[config.mk]
export PLATFORM = asap7
export DESIGN_NAME = lcd_status_reader
export DESIGN_NICKNAME = d
export VERILOG_FILES = /design/src/rtl/lcd_status_reader.sv
export SDC_FILE = /design/constraint.sdc
export NUM_CORES = 1
export LEC_CHECK = 0
export BUFFER_PORTS_ARGS = -buffer_cell BUFx2_ASAP7_75t_R
export CAP_MARGIN = 10
export CELL_PAD_IN_SITES_DETAIL_PLACEMENT = 0
export CELL_PAD_IN_SITES_GLOBAL_PLACEMENT = 1
export CORE_MARGIN = 1
export CORE_UTILIZATION = 46
export CORNER = BC
export DETAILED_ROUTE_END_ITERATION = 12
export PLACE_DENSITY_LB_ADDON = 0.1
export SYNTH_ARGS = -nofsm -noshare
export SYNTH_HDL_FRONTEND = slang
export SYNTH_SLANG_ARGS = --single-unit
[constraint.sdc]
# times in ps, capacitances in fF
create_clock -name Clock -period 290 [get_ports Clock]
set_input_delay 0 -clock Clock [delete_from_list [all_inputs] [get_ports Clock]]
set_output_delay 0 -clock Clock [all_outputs]
set_load 1 [all_outputs]
[src/rtl/lcd_status_reader.sv]
// lcd_status_reader: 4-bit HD44780 status/data read sequencer with optional busy-flag polling.
module lcd_status_reader #(
  parameter int SETUP_CYCLES  = 2,
  parameter int E_HIGH_CYCLES = 12,
  parameter int E_LOW_CYCLES  = 50,
  parameter int MAX_POLLS     = 255
) (
  input  logic       Clock,
  input  logic       Reset,
  input  logic       iStart,
  input  logic       iRegisterSelect,
  input  logic       iPoll,
  input  logic [3:0] iLCD_Data,
  output logic       oBusy,
  output logic       oDone,
  output logic [7:0] oData,
  output logic       oBusyFlag,
  output logic [6:0] oAddress,
  output logic       oTimeout,
  output logic       oLCD_Enabled,
  output logic       oLCD_RegisterSelect,
  output logic       oLCD_ReadWrite,
  output logic       oLCD_BusRelease
);
  typedef enum logic [2:0] {IDLE, SETUP, EH_HI, EL_HI, EH_LO, EL_LO, DONE} state_t;
  state_t state_q, state_d;
  logic [15:0] cnt_q, cnt_d, dur;
  logic [7:0] polls_q, polls_d, data_q, data_d;
  logic [3:0] hi_q, hi_d, lo_q, lo_d;
  logic rs_q, rs_d, poll_q, poll_d, timeout_q, timeout_d;
  logic e_q, e_d, rw_q, rw_d, rs_out_q, rs_out_d, busy_q, busy_d, done_q, done_d;
  logic last, again;
  assign dur = state_q == SETUP ? 16'(SETUP_CYCLES) :
               (state_q == EH_HI || state_q == EH_LO) ? 16'(E_HIGH_CYCLES) : 16'(E_LOW_CYCLES);
  assign last = cnt_q == dur - 16'd1;
  // hi_q[3] is the busy flag of the read that is just finishing
  assign again = poll_q && hi_q[3] && (int'(polls_q) + 1 < MAX_POLLS);
  always_comb begin
    state_d   = state_q;
    cnt_d     = cnt_q + 16'd1;
    polls_d   = polls_q;
    rs_d      = rs_q;
    poll_d    = poll_q;
    hi_d      = hi_q;
    lo_d      = lo_q;
    data_d    = data_q;
    timeout_d = timeout_q;
    case (state_q)
      IDLE: begin
        cnt_d = '0;
        if (iStart) begin
          state_d = SETUP;
          rs_d    = iRegisterSelect;
          poll_d  = iPoll & ~iRegisterSelect;
          polls_d = '0;
        end
      end
      DONE: begin
        cnt_d   = '0;
        state_d = IDLE;
      end
      default: if (last) begin
        cnt_d = '0;
        case (state_q)
          SETUP: state_d = EH_HI;
          EH_HI: begin
            state_d = EL_HI;
            hi_d    = iLCD_Data;
          end
          EL_HI: state_d = EH_LO;
          EH_LO: begin
            state_d = EL_LO;
            lo_d    = iLCD_Data;
          end
          EL_LO: begin
            data_d = {hi_q, lo_q};
            if (again) begin
              state_d = SETUP;
              polls_d = polls_q + 8'd1;
            end else begin
              state_d   = DONE;
              timeout_d = poll_q & hi_q[3];
            end
          end
          default: state_d = IDLE;
        endcase
      end
    endcase
    e_d      = state_d == EH_HI || state_d == EH_LO;
    rw_d     = state_d != IDLE && state_d != DONE;
    rs_out_d = rw_d & rs_d;
    busy_d   = state_d != IDLE;
    done_d   = state_d == DONE;
  end
  always_ff @(posedge Clock) begin
    if (Reset) begin
      state_q   <= IDLE;
      cnt_q     <= '0;
      polls_q   <= '0;
      rs_q      <= 1'b0;
      poll_q    <= 1'b0;
      hi_q      <= '0;
      lo_q      <= '0;
      data_q    <= '0;
      timeout_q <= 1'b0;
      e_q       <= 1'b0;
      rw_q      <= 1'b0;
      rs_out_q  <= 1'b0;
      busy_q    <= 1'b0;
      done_q    <= 1'b0;
    end else begin
      state_q   <= state_d;
      cnt_q     <= cnt_d;
      polls_q   <= polls_d;
      rs_q      <= rs_d;
      poll_q    <= poll_d;
      hi_q      <= hi_d;
      lo_q      <= lo_d;
      data_q    <= data_d;
      timeout_q <= timeout_d;
      e_q       <= e_d;
      rw_q      <= rw_d;
      rs_out_q  <= rs_out_d;
      busy_q    <= busy_d;
      done_q    <= done_d;
    end
  end
  assign oBusy               = busy_q;
  assign oDone               = done_q;
  assign oData               = data_q;
  assign oBusyFlag           = data_q[7];
  assign oAddress            = data_q[6:0];
  assign oTimeout            = timeout_q;
  assign oLCD_Enabled        = e_q;
  assign oLCD_RegisterSelect = rs_out_q;
  assign oLCD_ReadWrite      = rw_q;
  assign oLCD_BusRelease     = rw_q;
endmodule

==> results of run 1 <==
## repair_timing
item | 4_1_cts | 5_1_grt
gates resized for setup | 0 | 0
hold buffers | 26 | 1
endpoints found under the hold margin | 21 | 1
## cell families (layout without fill, tap and decap cells)
logic type                after synthesis  count (layout)  share of synthesized area (%)
AOI/OAI and AO/OA                      66              66                           20.1
xor gates and xnor gates                5               5                           2.11
buffers and inverters                  66             112                           10.0
DFF                                    51              51                           38.5
and+or+nand+nor                       120             120                           29.3
## Yosys cell counts
master / instances
OR3x2: 1
NAND2x1: 35
AO211x2: 1
OR3x4: 1
OR3x1: 14
INVx1: 40
BUFx3: 2
NAND3x1: 2
AO221x1: 1
OA211x2: 24
AND2x4: 1
OAI21x1: 9
OR2x4: 1
AND4x1: 6
AND5x1: 5
BUFx4f: 1
OA21x2: 9
OR4x1: 4
AO32x1: 2
BUFx6f: 2
XOR2x2: 4
OR2x2: 5
XNOR2x1: 1
AOI211x1: 1
AND2x2: 8
OA31x2: 2
NOR2x1: 7
OR5x1: 8
AOI21x1: 4
AOI22x1: 1
DFFHQNx1: 51
AND3x1: 22
AO22x1: 2
BUFx2: 21
AO21x1: 10
## cell usage in the layout, fill, tap and decap left out, types with 5 or more instances in the layout
cell type and count:
AND5x1 5, BUFx2 63, AO21x1 10, AND3x1 22, BUFx3 6, OA211x2 24
OA21x2 9, OR5x1 8, NOR2x1 7, OR2x2 5, OAI21x1 9, AND4x1 6
INVx1 40, DFFHQNx1 51, OR3x1 14, NAND2x1 35, AND2x2 8
## flip-flops by register name, indices dropped and copies added (netlist names)
signal / cells
cnt_q: 16
oData: 8
polls_q: 8
hi_q: 4
lo_q: 4
state_q: 3
oBusy: 1
oDone: 1
oLCD_BusRelease: 1
oLCD_Enabled: 1
oLCD_RegisterSelect: 1
oTimeout: 1
poll_q: 1
rs_q: 1
## power breakdown
part / switching, uW / leakage, uW / internal (uW)
registers: 5.40 / 0.00838 / 272
logic: 43.5 / 0.0187 / 38.6
clock network: 96.4 / 0.000817 / 76.0
## metal layers
metal	vias up	GRT usage, %	wire [um]
M1	1148	-	-
M2	1523	15.9	296
M3	120	13.3	318
M4	21	1.95	50
M5	0	1.58	14
M6	0	0	0
M7	-	0	0
## path summary, 6_finish.rpt
kind / cells after the start / startpoint / slack, ps / endpoint
setup / recovery: 7 / state_q[1] / 23 / hi_q[3]
hold / removal: 5 / iPoll / 2 / poll_q
setup reg to reg: 7 / state_q[1] / 23 / hi_q[3]
hold reg to reg: 2 / lo_q[0] / 51 / oData[0]
## layout make-up
type,instances,area [sq um]
clock inverter,2,0.394
sequential,51,14.9
fill,453,36.9
timing repair buffer,64,4.75
tap,66,1.92
multi-input combinational,191,19.9
inverter,40,1.75
clock buffer,6,0.802
## stage by stage
stage | std cells | setup WS, ps | hold slack (ps) | instance area [sq um] | util, %
finish | 420 | 22.6 | 1.60 | 44.4 | 54.6
global route | 420 | 15.3 | 0.0392 | 44.4 | 54.6
CTS | 419 | 25.1 | 0.0525 | 44.3 | 54.5
detailed placement | 385 | 31.6 | 21.5 | 41.2 | 50.7
global placement | 385 | 34.7 | 20.6 | 41.2 | 50.7
floorplan | 308 | 45.5 | 11.1 | 38.6 | -
## worst max-delay path: stages, from the launching register on
cell and delay [ps]:
DFFHQNx1 67, NAND2x1 35, OAI21x1 19, AO21x1 31, OR5x1 58, NAND2x1 14
OA211x2 20, BUFx2 13
==> metrics.txt, run 1 <==
status=complete, no violations; DRT iter0 DRCs=42; largest cells by area after synthesis=DFFHQNx1, NAND2x1, OA211x2, AND3x1, INVx1; count of yosys warnings during synthesis=1; final setup TNS=0 ps; CTS tree=built; kind of end point of the critical path=register; count of final hold-check violations=0; setup repair bufs after CTS=0; area of the mapped netlist=38.6 sq um; wire length of the first global-routing pass=1110 um; average size of a mapped cell=0.125 sq um; total number of vias=2812; die boundary width=11.2 um; y dimension of the die=11.2 um; total length of routed wires=679 um; global router's overall resource usage=6.74%; global placer's final weighted congestion=0.546; clk sink count=51; Antenna Diode Count=0; register bit count reported by yosys=51; number of buffers inserted during clock tree synthesis=5; worst IR drop on VDD=5.33 mV; clock insertion delay at the later pin of the skew report=45 ps; floorplan die area=125 sq um; standby leakage power=0.0279 uW; Max Clock Skew=6.49 ps; top cell type's share of synthesized area=38.5%; post-route antenna net violation count=0; endpoint arrival time on the critical path=304 ps; pin count of the biggest net entering global routing=30; DP HPWL=480 um; kind of start point of the critical path=register; share of final-layout standard cells stronger than drive strength 1=36.4%; total power density per cell area=12000 nW/um^2; maximum level of the CTS H-tree=2; Post-layout nets=362; via count of the first global-routing pass=2513; DRC viols=0; type of the worst setup path=reg -> reg; total power of the final layout=531 uW; worst-margin pin slew=121 ps; HP Class=in -> reg; pins over their slew limit=0; cell count after synthesis=308; boundary pin count=32; distinct cell type count of the synthesized netlist=35; clock tree buffer depth=2; count of final setup violators=0; Final Critical Period=267 ps; Net Count, Synth=317; area growth from synthesis to layout=14.9%; Starting Density=47.5%; largest area contributor in the synthesized netlist=DFFHQNx1; worst slew margin relative to its limit=62.1%; Initial DRT Pass Iterations=4; setup repair after global routing missed its margin=false; maximum clock rate=3740 MHz; part of the Yosys area used for sequential elements=38.5%; required time at the endpoint of the critical path=327 ps; Period Utilization, post-route=92.2%; critical path fanouts, max=9; post-DR wirelength/cell=1.62 um; CTS Root Cell=BUFx2; Max Cap Viol=0; clock transition time at the flip-flop clock pins of the worst setup and hold paths=38 ps; ratio of routed vias to standard cells=6.70; number of I/O port buffers=31; core box area=81.3 sq um; number of core rows=33; overflow left after global routing=0
(Power assumes the default switching activity.)
==> run 2, diff against run 1 <==
Settings changed: HOLD_SLACK_MARGIN set to 8.0.
==> metrics.txt, run 2 (synthesized netlist as in run 1, its figures left out) <==
most common cell after layout, fill and taps aside=BUFx2 (unchanged); type of the worst setup path=reg -> reg (unchanged); CTS tree=built (unchanged); clock tree buffer depth=2 (unchanged); die boundary width=11.2 um (unchanged); number of buffers inserted during clock tree synthesis=5 (unchanged); share of final-layout standard cells stronger than drive strength 1=37.5% (was 36.4%); kind of start point of the critical path=register (unchanged); post-place instance area=41.2 sq um (unchanged); pins over their slew limit=0 (unchanged); global router's overall resource usage=6.75% (was 6.74%); Post-layout nets=368 (was 362); number of core rows=33 (unchanged); Global Route M3 Usage=13.3% (about the same); status=complete, no violations (unchanged); clock insertion delay at the later pin of the skew report=46 ps (was 45 ps); Antenna Diode Count=0 (unchanged); final setup TNS=0 ps (unchanged); count of final setup violators=0 (unchanged); via count of the first global-routing pass=2550 (was 2513); floorplan die area=125 sq um (unchanged); worst slack on hold paths=10.8 ps (was 1.60 ps); standby leakage power=0.0282 uW (was 0.0279 uW); wire length of the first global-routing pass=1120 um (was 1110 um); R2R depth=7 (unchanged); total length of routed wires=676 um (was 679 um); Max Clock Skew=6.28 ps (was 6.49 ps); maximum level of the CTS H-tree=2 (unchanged); ratio of routed vias to standard cells=6.61 (was 6.70); post-placement cell count=385 (unchanged); post-route antenna net violation count=0 (unchanged); endpoint arrival time on the critical path=303 ps (was 304 ps); core box area=81.3 sq um (unchanged); DRT iter0 DRCs=49 (was 42); setup repair after global routing missed its margin=false (unchanged); count of instances resized after the clock tree is built=0 (unchanged); total power density per cell area=11900 nW/um^2 (was 12000 nW/um^2); DRC viols=0 (unchanged); required time at the endpoint of the critical path=327 ps (about the same); post-DR wirelength/cell=1.59 um (was 1.62 um); GR Util M2=15.8% (was 15.9%); Starting Density=47.5% (unchanged); critical path fanouts, max=9 (unchanged); y dimension of the die=11.2 um (unchanged); final standard cell count with taps included and fillers excluded=426 (was 420); most used cells in the layout excluding fill and tap cells=BUFx2, DFFHQNx1, INVx1 (unchanged); flip-flop count of the largest register, all copies and words added=16 (unchanged); HP Class=in -> reg (unchanged); area growth from synthesis to layout=16.0% (was 14.9%); overflow left after global routing=0 (unchanged); setup repair bufs after CTS=0 (unchanged); M4 Usage GRT=1.98% (was 1.95%); total power of the final layout=533 uW (was 531 uW); Layout Cell Area excl Fill=44.8 sq um (was 44.4 sq um); clock transition time at the flip-flop clock pins of the worst setup and hold paths=40 ps (was 38 ps); count of final hold-check violations=0 (unchanged); worst IR drop on VDD=5.33 mV (about the same); Initial DRT Pass Iterations=4 (unchanged); number of I/O port buffers=31 (unchanged); Period Utilization, post-route=91.8% (was 92.2%); worst hold path cell count=5 (unchanged); CTS Root Cell=BUFx2 (unchanged); Post-CTS Hold Buffers=32 (was 26); DP HPWL=480 um (unchanged); worst-margin pin slew=122 ps (was 121 ps); maximum clock rate=3750 MHz (was 3740 MHz); Final Critical Period=266 ps (was 267 ps); worst slew margin relative to its limit=62.0% (was 62.1%); boundary pin count=32 (unchanged); global placer's final weighted congestion=0.546 (unchanged); pin count of the biggest net entering global routing=30 (unchanged); clk sink count=51 (unchanged); Largest Register=cnt_q (unchanged); total number of vias=2817 (was 2812); grt peak-use layer=M2 (unchanged); Max Cap Viol=0 (unchanged); kind of end point of the critical path=register (unchanged)
## run 2: path summary, 6_finish.rpt
path / startpoint / to / slack (ps)
worst min register to register: lo_q[0] / oData[0] / 51
worst min-delay path: iLCD_Data[3] / lo_q[3] / 11
worst max register to register: state_q[1] / hi_q[3] / 24
worst max-delay path: state_q[1] / hi_q[3] / 24
## run 2: layer usage
metal / share of wire [%] / routed length, um
M2: 43 / 289
M3: 47 / 317
M4: 8.0 / 54
M5: 2.2 / 15
M6: 0 / 0
M7: 0 / 0
## run 2: cell type report
cell class                 count  area (sq um)
inverter                      40          1.75
clock inverter                 2         0.394
multi-input combinational    191          19.9
clock buffer                   6         0.802
fill                         462          36.5
timing repair buffer          70          5.19
sequential                    51          14.9
tap                           66          1.92
## run 2: worst max-delay path: stages, from the launching register on
cell	delay, ps
DFFHQNx1	67
NAND2x1	35
OAI21x1	19
AO21x1	30
OR5x1	57
NAND2x1	14
OA211x2	20
BUFx2	13
## run 2: stage by stage
stage | setup WS [ps] | util, %
floorplan | 45.5 | -
global placement | 34.7 | 50.7
detailed placement | 31.6 | 50.7
CTS | 25.1 | 55.0
global route | 15.3 | 55.1
finish | 23.6 | 55.1
## run 2: power breakdown
part | internal, uW | switching, uW | total [uW]
sequential | 272 | 5.39 | 277
clock | 76.0 | 96.2 | 172
combinational | 40.1 | 43.6 | 83.8
total | 388 | 145 | 533
==> run 3, diff against run 2 <==
Settings changed: CTS_CLUSTER_DIAMETER set to 40, REMOVE_ABC_BUFFERS set to 1.
==> metrics.txt, run 3 (synthesized netlist as in run 1, its figures left out) <==
Initial DRT Pass Iterations=4 (unchanged); Antenna Diode Count=0 (unchanged); total power density per cell area=12100 nW/um^2 (was 11900 nW/um^2); maximum level of the CTS H-tree=2 (unchanged); Largest Register=cnt_q (unchanged); DRC viols=0 (unchanged); share of final-layout standard cells stronger than drive strength 1=37.3% (was 37.5%); number of buffers inserted during clock tree synthesis=5 (unchanged); area growth from synthesis to layout=15.4% (was 16.0%); total power of the final layout=539 uW (was 533 uW); overflow left after global routing=0 (unchanged); total length of routed wires=670 um (was 676 um); beginning of the worst register-to-register path=state_q[1] (unchanged); largest delay contributor family on the critical path=simple AND/OR/NAND/NOR gates (unchanged); slowest cell on the critical path=DFFHQNx1 (unchanged); final standard cell count with taps included and fillers excluded=425 (was 426); boundary pin count=32 (unchanged); Largest stage delay, worst path=67 ps (about the same); pins over their slew limit=0 (unchanged); post-DR wirelength/cell=1.58 um (was 1.59 um); required time at the endpoint of the critical path=329 ps (was 327 ps); worst IR drop on VDD=3.65 mV (was 5.33 mV); most common cell after layout, fill and taps aside=BUFx2 (unchanged); worst slew margin relative to its limit=62.1% (was 62.0%); clock tree buffer depth=2 (unchanged); CTS tree=built (unchanged); clock transition time at the flip-flop clock pins of the worst setup and hold paths=38 ps (was 40 ps); Starting Density=47.5% (unchanged); number of I/O port buffers=31 (unchanged); final setup TNS=0 ps (unchanged); count of instances resized after the clock tree is built=0 (unchanged); Post-CTS Hold Buffers=33 (was 32); global placer's final weighted congestion=0.542 (was 0.546); worst-margin pin slew=121 ps (was 122 ps); setup repair after global routing missed its margin=false (unchanged); standby leakage power=0.0282 uW (about the same); maximum clock rate=3750 MHz (about the same); number of core rows=33 (unchanged); Period Utilization, post-route=92.0% (was 91.8%); core box area=81.3 sq um (unchanged); Max Clock Skew=5.36 ps (was 6.28 ps); die boundary width=11.2 um (unchanged); DRT iter0 DRCs=56 (was 49); startpoint of the worst hold path=iLCD_Data[1] (was iLCD_Data[3]); post-route antenna net violation count=0 (unchanged); Post-layout nets=367 (was 368); kind of start point of the critical path=register (unchanged); Final Critical Period=267 ps (was 266 ps); y dimension of the die=11.2 um (unchanged); Max Cap Viol=0 (unchanged); global router's overall resource usage=6.87% (was 6.75%); setup repair bufs after CTS=0 (unchanged); kind of end point of the critical path=register (unchanged); CTS Root Cell=BUFx2 (unchanged); via count of the first global-routing pass=2555 (was 2550); count of final setup violators=0 (unchanged); post-placement cell count=384 (was 385); status=complete, no violations (unchanged); flip-flop count of the largest register, all copies and words added=16 (unchanged); most used cells in the layout excluding fill and tap cells=BUFx2, DFFHQNx1, INVx1 (unchanged); ratio of routed vias to standard cells=6.58 (was 6.61); count of final hold-check violations=0 (unchanged); HP Class=in -> reg (unchanged); minimum setup slack after placement=32.8 ps (was 31.6 ps); clk sink count=51 (unchanged); Cell Chain, Critical Path=NAND2x1 -> OAI21x1 -> AO21x1 -> OR5x1 -> NAND2x1 -> OA211x2 -> BUFx2 (unchanged); Setup crit start=state_q[1] (unchanged); DP HPWL=475 um (was 480 um); floorplan die area=125 sq um (unchanged); clock insertion delay at the later pin of the skew report=46 ps (about the same); wire length of the first global-routing pass=1140 um (was 1120 um); critical path fanouts, max=9 (unchanged); buffers plus inverters on the worst setup path=1 (unchanged); most used cell, CP=NAND2x1 (unchanged); worst slack on hold paths=9.25 ps (was 10.8 ps); type of the worst setup path=reg -> reg (unchanged); total number of vias=2795 (was 2817); endpoint arrival time on the critical path=306 ps (was 303 ps); pin count of the biggest net entering global routing=30 (unchanged); fin worst setup slack=23.3 ps (was 23.6 ps)
run 3: cell count changes in the layout (fill, tap and decap cells not counted), sizes merged:
cell / change
BUF: -1
CKINVDC: -1
INV: +1
run 3: through the flow:
step | util, % | cell area (sq um)
final | 54.8 | 44.6
after global routing | 54.8 | 44.6
after CTS | 54.8 | 44.6
after detailed placement | 50.6 | 41.1
after global placement | 50.6 | 41.1
after floorplan | - | 36.5
run 3: cell type report:
class | instances | area [sq um]
clock buffer | 6 | 0.802
clock inverter | 2 | 0.248
fill | 458 | 36.7
inverter | 40 | 1.75
multi-input combinational | 191 | 19.9
sequential | 51 | 14.9
tap | 66 | 1.92
timing repair buffer | 69 | 5.10
run 3: worst paths after layout:
path	slack [ps]	cells past startpoint	end
worst min-delay path	9	5	hi_q[1]
worst min register to register	51	2	cnt_q[12]
worst max-delay path	23	7	hi_q[2]
worst max register to register	23	7	hi_q[2]
run 3: routing by layer:
layer	GRT usage, %	vias to the layer above	wire length, um
M3	12.9	111	304
M5	2.02	0	18
M7	0	-	0
M2	16.6	1504	295
M4	2.01	22	51
M6	0	0	0
M1	-	1158	-
run 3: tightest hold or removal path: stages:
cell	delay (ps)
BUFx2	10
BUFx2	12
BUFx2	12
BUFx2	13
OA211x2	21
run 3: report_power, final:
| group | switching [uW] | internal [uW] | leakage, uW |
|---|---|---|---|
| combinational | 44.6 | 39.2 | 0.0190 |
| sequential | 4.04 | 272 | 0.00838 |
| clock | 101 | 78.6 | 0.000886 |
